--- src/rtl/display7seg_mux.sv ---
// Multiplexed BCD 7-segment driver: shadow-registered digits scanned one slot at a time.
// Optional leading-zero blanking is compiled in with `define ZERO_SUPPRESS_EN.
module display7seg_dec (
  input  logic [3:0] i_bcd,
  output logic [6:0] o_seg
);
  always_comb begin
    o_seg = 7'b1111111;
    case (i_bcd)
      4'd0: o_seg = 7'b0000001;
      4'd1: o_seg = 7'b1001111;
      4'd2: o_seg = 7'b0010010;
      4'd3: o_seg = 7'b0000110;
      4'd4: o_seg = 7'b1001100;
      4'd5: o_seg = 7'b0100100;
      4'd6: o_seg = 7'b0100000;
      4'd7: o_seg = 7'b0001111;
      4'd8: o_seg = 7'b0000000;
      4'd9: o_seg = 7'b0000100;
      default: o_seg = 7'b1111111;
    endcase
  end
endmodule

module display7seg_mux #(
  parameter int NUM_DIGITOS = 4,
  parameter int DIV_REFRESH = 50000
) (
  input  logic                     clk,
  input  logic                     rst_n,
  input  logic [4*NUM_DIGITOS-1:0] entrada,
  input  logic                     carga,
  input  logic                     habilita,
  output logic [6:0]               saida,
  output logic [NUM_DIGITOS-1:0]   anodo
);
  localparam int IW = (NUM_DIGITOS > 1) ? $clog2(NUM_DIGITOS) : 1;
  localparam int CW = $clog2(DIV_REFRESH);

  logic [4*NUM_DIGITOS-1:0]        r_shadow;
  logic [CW-1:0]                   r_cont;
  logic [IW-1:0]                   r_idx;
  logic [NUM_DIGITOS-1:0][6:0]     w_seg;
  logic [NUM_DIGITOS-1:0]          w_sup;
  logic                            w_dark;

  always_ff @(posedge clk or negedge rst_n) begin
    if (!rst_n) begin
      r_shadow <= '0;
      r_cont   <= '0;
      r_idx    <= '0;
    end else begin
      if (carga) r_shadow <= entrada;
      if (!habilita) begin
        r_cont <= '0;
        r_idx  <= '0;
      end else if (r_cont == CW'(DIV_REFRESH-1)) begin
        r_cont <= '0;
        r_idx  <= (r_idx == IW'(NUM_DIGITOS-1)) ? '0 : r_idx + IW'(1);
      end else begin
        r_cont <= r_cont + CW'(1);
      end
    end
  end

  for (genvar g = 0; g < NUM_DIGITOS; g++) begin : g_dec
    display7seg_dec u_dec (.i_bcd(r_shadow[4*g +: 4]), .o_seg(w_seg[g]));
  end

  // w_sup[k]: digit k and everything above it are zero; digit 0 never blanks
  always_comb begin
    w_sup = '0;
`ifdef ZERO_SUPPRESS_EN
    begin
      logic w_all;
      w_all = 1'b1;
      for (int k = NUM_DIGITOS-1; k > 0; k--) begin
        w_all    = w_all && (r_shadow[4*k +: 4] == 4'd0);
        w_sup[k] = w_all;
      end
    end
`endif
  end

  assign w_dark = !habilita || (r_cont == '0);
  assign anodo  = w_dark ? '1 : ~(NUM_DIGITOS'(1) << r_idx);
  assign saida  = (w_dark || w_sup[r_idx]) ? 7'b1111111 : w_seg[r_idx];
endmodule

--- config.mk ---
export PLATFORM = asap7
export DESIGN_NAME = display7seg_mux
export DESIGN_NICKNAME = d
export VERILOG_FILES = /design/src/rtl/display7seg_mux.sv
export SDC_FILE = /design/constraint.sdc
export NUM_CORES = 1
export LEC_CHECK = 0
export ABC_AREA = 1
export BUFFER_PORTS_ARGS = -buffer_cell BUFx3_ASAP7_75t_R
export CAP_MARGIN = 30
export CORE_ASPECT_RATIO = 1.25
export CORE_MARGIN = 1.5
export CORE_UTILIZATION = 54
export CORNER = TC
export DETAILED_ROUTE_END_ITERATION = 8
export PLACE_DENSITY_LB_ADDON = 0.12
export SLEW_MARGIN = 20
export SYNTH_ARGS = -nofsm -noshare
export SYNTH_HDL_FRONTEND = slang
export SYNTH_SLANG_ARGS = --single-unit
--- constraint.sdc ---
# times in ps, capacitances in fF
create_clock -name clk -period 235 [get_ports clk]
set_clock_uncertainty 10 [all_clocks]
set_input_delay 11.75 -clock clk [delete_from_list [all_inputs] [get_ports clk]]
set_output_delay 11.75 -clock clk [all_outputs]
set_load 3 [all_outputs]
==> impl_metrics.yaml, run 1 <==
run_status:
  outcome: "finished, violations left"
  failed_checks: "negative setup slack"
timing:
  setup_viol: 20
  setup_slack_ps: -67.87
  whs_ps: 1.884
  rsz0062_at_grt: "yes"
  slew_headroom_pct: 51.74
  tightest_slew_ps: 154.4
  fmax_mhz: 3302
  fin_crit_sh_pct: 128.9
  fin_crit_ps: 302.9
  report.final.hold_viol_count: 0
  slew_viol_final: 0
route:
  drc: 0
  drtIter0Drc: 32
  ant_nets: 0
  via_count: 3608
  via_per_inst: 5.801
  post_drt_wl_per_cell_um: 1.614
  wirelength_um: 1004
  detail_route.first_pass.iterations: 3
power:
  comb_power_share_pct: 46.2
  p_clk_share_pct: 21.0
  p_sw_mw: 0.1597
  p_per_area_nw_per_um2: 6504
  ir_drop_v: 0.002010
  swShare_pct: 39.20
  p_total_mw: 0.4073
  p_int_mw: 0.2476
  seq_power_share_pct: 32.8
  p_leak_nw: 57.45
layout:
  final_cells: 622
  drive_above_1_share_pct: 50.91
  final_util_pct: 84.63
  layout-area-overhead-vs-synth_pct: 50.12
  nNetsFinal: 572
  design_area_um2: 62.62
  diodes: 0
floorplanning:
  fp.dieArea_um2: 139.3
  die_h_um: 12.83
  dieWidth_um: 10.86
  rows: 35
  start_util_pct: 56.37
  design.core.area_um2: 73.99
  io_pins: 31
logic_synthesis:
  synth_seq_area_share_pct: 30.90
  ys_seq_elements: 34
  yosys_warnings: 1
  synthFlopType: "DFFASRHQNx1"
  yosysTopAreaCell: "DFFASRHQNx1"
  syn_inst: 340
  synth_area_um2: 41.71
  yosys-top-cells-count: "NOR2x1 (57), NAND2x1 (38), INVx1 (36)"
  ys_types: 31
  syn_avg_cell_area_um2: 0.1227
  yosysMostFrequentCell: "NOR2x1"
  synth.area.top_cells: "DFFASRHQNx1 (31%), NOR2x1 (12%), NAND2x1 (8.0%), AOI21x1 (6.7%), AO21x1 (5.7%)"
  async_flop_share_pct: 100.0
  synth_top_area_share_pct: 30.90
clock_network:
  clk_path_buf_depth: 2
  cts_tree: "done"
  cts_inserted_buffers: 5
  clk_pin_slew_ps: 32
  clock_latency_ps: 51
  clock_sinks: 34
  clockRootBuffer: "BUFx2"
  htreeDepth: 2
placement:
  port_buffers: 30
  place.gp.congestion: 0.5545
  placedCellCount: 527
  postPlaceCellArea_um2: 52.77
  hpwlAfterDp_um: 664.5
worst_setup_path:
  worst_ep_required_time_ps: 213
  worst_ep_arrival_time_ps: 281
  regToRegSetupSlack_ps: -11
  criticalPathCategory: "reg -> out"
  start_kind: "flip-flop"
  cp_max_fo: 5
  end_kind: "output port"
min_path:
  hp-class: "in -> async"
global_route:
  grt_use_total_pct: 8.517
  grt_pass1_wl_um: 1574
  grt_max_degree: 35
  grt_pass1_vias: 3545
  grt_overflow_total: 0
run:
  cap_violations: 0
[through the flow]
stage | setup slack (ps) | TNS (ps)
5_1_grt | -75.13 | -883.7
3_5_place_dp | -9.010 | -96.65
2_1_floorplan | -6.847 | -24.53
3_3_place_gp | -6.243 | -54.13
6_report | -67.87 | -696.1
4_1_cts | -62.29 | -657.8
[metal layers]
| metal | global-route usage (%) | vias up | routed length, µm |
|---|---|---|---|
| M6 | 0 | 0 | 0 |
| M3 | 21.43 | 169 | 610 |
| M2 | 15.75 | 1944 | 307 |
| M5 | 2.152 | 0 | 25 |
| M1 | - | 1463 | - |
| M7 | 0 | - | 0 |
| M4 | 1.187 | 32 | 61 |
[final cells by class]
cell class / instances / area, µm²
Tie cell: 34 / 1.487
Multi-Input combinational cell: 245 / 27.08
Inverter: 47 / 2.493
Tap cell: 70 / 2.041
Fill cell: 331 / 11.37
Clock buffer: 7 / 0.5103
Sequential cell: 34 / 12.89
Timing Repair Buffer: 185 / 16.13
[state kept, by name, summed over array words and instances (netlist names)]
register and cells:
r_cont 16, r_idx 2, r_shadow 16
[cell usage in the layout (no fill, tap or decap), types with 10 or more instances in the layout]
cell / instances
OA21x2: 11
BUFx6f: 12
INVx1: 25
AOI21x1: 24
NAND2x1: 34
NAND2x2: 13
TIEHIx1: 34
DFFASRHQNx1: 34
BUFx2: 59
BUFx3: 121
OAI21x1: 13
NOR2x1: 50
NOR2x2: 12
INVx2: 16
AND2x2: 10
AO21x1: 27
NAND3x1: 10
[path summary, 6_finish.rpt]
path                             start           to  depth (start not counted)
max                        r_shadow[2]     saida[4]                          7
min in group clk                 carga  r_shadow[1]                          2
max in group asynchronous        rst_n  r_shadow[8]                          3
max reg2reg                  r_cont[1]   r_cont[11]                          8
min reg2reg                  r_cont[0]    r_cont[1]                          2
min                              rst_n    r_cont[0]                          3
[cell families after synthesis]
kind of cell             synth area share (%)
other                                  0.1049
adder cells (fa/ha/maj)                0.3146
AND/OR/NAND/NOR                         39.50
flip-flops                              30.90
XOR/XNOR                                1.153
AO/OA/AOI/OAI                           19.36
buffers and inverters                   8.668
[worst max-delay path, stage by stage (launching register included)]
cell and delay [ps]:
DFFASRHQNx1 82, INVx1 25, OA21x2 29, OR3x1 29
NAND2x1 15, NOR2x1 14, NAND2x1 12, BUFx3 23
[what timing repair did]
item / CTS / global route
hold buffers: 50 / 2
endpoints found under the setup margin: 20 / 24
cloned: 0 / 0
pin swaps: 28 / 34
gates resized for setup: 23 / 20
setup buffers: 24 / 17
endpoints found under the hold margin: 58 / 2
[power groups by stage]
stage | Clock [mW] | Sequential, mW | Combinational (mW)
after CTS | 0.0840 | 0.134 | 0.174
after detailed placement | 0 | 0.140 | 0.143
after global placement | 0 | 0.140 | 0.142
after floorplan | 0 | 0.134 | 0.108
after global routing | 0.0901 | 0.134 | 0.196
final | 0.0854 | 0.134 | 0.188
Note: power is estimated with default switching activity, not from simulation.
==> run 2: changes to the inputs <==
--- a/config.mk
+++ b/config.mk
@@ -10,8 +10,9 @@
 export CAP_MARGIN = 30
 export CORE_ASPECT_RATIO = 1.25
 export CORE_MARGIN = 1.5
-export CORE_UTILIZATION = 54
+export CORE_UTILIZATION = 55
 export CORNER = TC
+export CTS_BUF_LIST = BUFx8_ASAP7_75t_R
 export DETAILED_ROUTE_END_ITERATION = 8
 export PLACE_DENSITY_LB_ADDON = 0.12
 export SLEW_MARGIN = 20
==> run 2 against run 1 <==
Against the previous run: the flow still finishes with violations (negative setup slack); routed wire length down 8.9%; register-to-register slack better by 3 ps; first-iteration DRC count up 84%; sequential cell count unchanged; die area down 1.4%; cell count down 3.7%; power up 11%; worst hold slack better by 4.8 ps; critical path depth unchanged; sequential share of layout area up 0.87 points; critical path type unchanged; via count down 5.5%; clock-buffer cell count down 1.
==> impl_metrics.yaml, run 2 (same netlist as run 1, synthesis figures left out) <==
route:
  via_per_inst: 5.689
  wl_m4_um: 48
  via_count: 3408
  ant_nets: 0
  detail_route.first_pass.iterations: 4
  m3_length_um: 547
  drtIter0Drc: 59
  drc: 0
  post_drt_wl_per_cell_um: 1.528
  wirelength_um: 915
  m2Wirelength_um: 280
floorplanning:
  io_pins: 31
  design.core.area_um2: 73.48
  fp.dieArea_um2: 137.4
  rows: 35
  die_h_um: 12.74
  dieWidth_um: 10.79
  start_util_pct: 56.77
power:
  comb_power_share_pct: 37.0
  seq_power_share_pct: 29.8
  p_leak_nw: 54.78
  p_clk_share_pct: 33.2
  p_sw_mw: 0.1563
  ir_drop_v: 0.002909
  swShare_pct: 34.69
  p_int_mw: 0.2942
  p_per_area_nw_per_um2: 7500
timing:
  whs_ps: 6.718
  fin_crit_sh_pct: 123.0
  slew_headroom_pct: 52.22
  setup_viol: 19
  setup_slack_ps: -54.10
  rsz0062_at_grt: "yes"
  slew_viol_final: 0
  fmax_mhz: 3459
  setup_tns_ps: -616.4
  fin_crit_ps: 289.1
  report.final.hold_viol_count: 0
  tightest_slew_ps: 152.9
worst_setup_path:
  critPathMostFrequentCell: "OAI21x1"
  start_kind: "flip-flop"
  worst_ep_required_time_ps: 213
  r2r-start: "r_cont[0]"
  crit_path_start: "r_cont[13]"
  crit_slowest_cell: "DFFASRHQNx1"
  path_cells: "NAND2x2, NOR2x1, NAND2x1, OAI21x1, INVx3, OAI21x1, BUFx3"
  crit_path_end: "saida[2]"
  r2r_cells: 8
  reg2reg_to: "r_cont[11]"
  regToRegSetupSlack_ps: -8
  end_kind: "output port"
  cp_slowest_stage_delay_ps: 69
  worst_ep_arrival_time_ps: 267
  criticalPathCategory: "reg -> out"
  cp_max_fo: 7
clock_network:
  cts_tree: "done"
  htreeDepth: 2
  cts_inserted_buffers: 5
  clk_path_buf_depth: 2
  clock_sinks: 34
  clockRootBuffer: "BUFx8"
  clock_latency_ps: 47
  clk_pin_slew_ps: 16
global_route:
  grt_pass1_vias: 3505
  grt_overflow_total: 0
  grt_pass1_wl_um: 1507
  grt_max_degree: 35
  grt_use_total_pct: 8.403
layout:
  nNetsFinal: 548
  layout_common_cells: "BUFx3 (114), NOR2x1 (54), BUFx2 (37), NAND2x1 (36)"
  diodes: 0
  reg_top3: "r_cont (16), r_shadow (16), r_idx (2)"
  final_common_cell: "BUFx3"
  fillers: 339
  drive_above_1_share_pct: 45.75
  layout-area-overhead-vs-synth_pct: 44.01
run_status:
  outcome: "finished, violations left"
  failed_checks: "negative setup slack"
placement:
  place.gp.congestion: 0.5324
  port_buffers: 30
  hpwlAfterDp_um: 644.6
run:
  cap_violations: 0
min_path:
  hp-class: "in -> reg"
==> run 2: worst min path at each step <==
| stage | slack [ps] | cells past startpoint | endpoint | from |
|---|---|---|---|---|
| 2_1_floorplan | -19 | 0 | r_cont[0] | rst_n |
| 3_3_place_gp | 20 | 1 | r_cont[2] | rst_n |
| 3_5_place_dp | 19 | 1 | r_cont[0] | rst_n |
| 4_1_cts | 5 | 4 | r_shadow[12] | entrada[12] |
| 5_1_grt | 6 | 4 | r_shadow[13] | entrada[13] |
| 6_report | 7 | 4 | r_shadow[11] | entrada[11] |
==> run 2: timing repair <==
action / 4_1_cts / 5_1_grt
setup buffers: 19 / 4
gates resized for setup: 9 / 10
hold endpoints to repair: 55 / 0
pin swaps: 11 / 9
hold buffers: 37 / 0
setup endpoints to repair: 18 / 23
==> run 2: area by class of cell <==
class / instances / area [µm²] / area share, %
well taps: 70 / 2.041 / 3.398
clock buffers: 6 / 1.050 / 1.748
repair buffers: 161 / 14.13 / 23.52
clock inverters: 2 / 0.1021 / 0.1699
flip-flops and latches: 34 / 12.89 / 21.46
tie cells: 34 / 1.487 / 2.476
multi-input cells: 245 / 25.95 / 43.20
inverters: 47 / 2.420 / 4.029
==> run 2: power groups by stage <==
stage	sequential, mW	combinational, mW	clock (mW)
after floorplan	0.134	0.108	0
after global placement	0.140	0.144	0
after detailed placement	0.140	0.146	0
after CTS	0.135	0.165	0.150
after global routing	0.135	0.174	0.155
final	0.134	0.167	0.149
==> run 2: metrics by stage <==
| stage | instance area (µm²) | instances | utilization [%] | power, mW | setup slack, ps |
|---|---|---|---|---|---|
| finish | 60.07 | 599 | 81.75 | 0.4505 | -54.10 |
| global route | 60.07 | 599 | 81.75 | 0.4652 | -62.72 |
| CTS | 59.19 | 595 | 80.56 | 0.4496 | -53.43 |
| detailed placement | 53.11 | 531 | 72.28 | 0.2857 | -8.831 |
| global placement | 53.11 | 531 | 72.28 | 0.2838 | -4.038 |
| floorplan | 43.19 | 373 | - | 0.2424 | -6.847 |
==> run 2: layer usage <==
layer / vias to the layer above / global-route usage, % / part of all wire [%]
M1: 1418 / - / -
M2: 1825 / 15.10 / 31
M3: 130 / 20.78 / 60
M4: 35 / 1.415 / 5.2
M5: 0 / 2.611 / 4.0
M6: 0 / 0 / 0
M7: - / 0 / 0
==> run 2: worst max-delay path, delay by kind of cell, from the launching register on <==
kind	cells	cell delay (ps)
flops	1	69
buf+inv	2	50
compound gates	2	40
simple gates	3	59
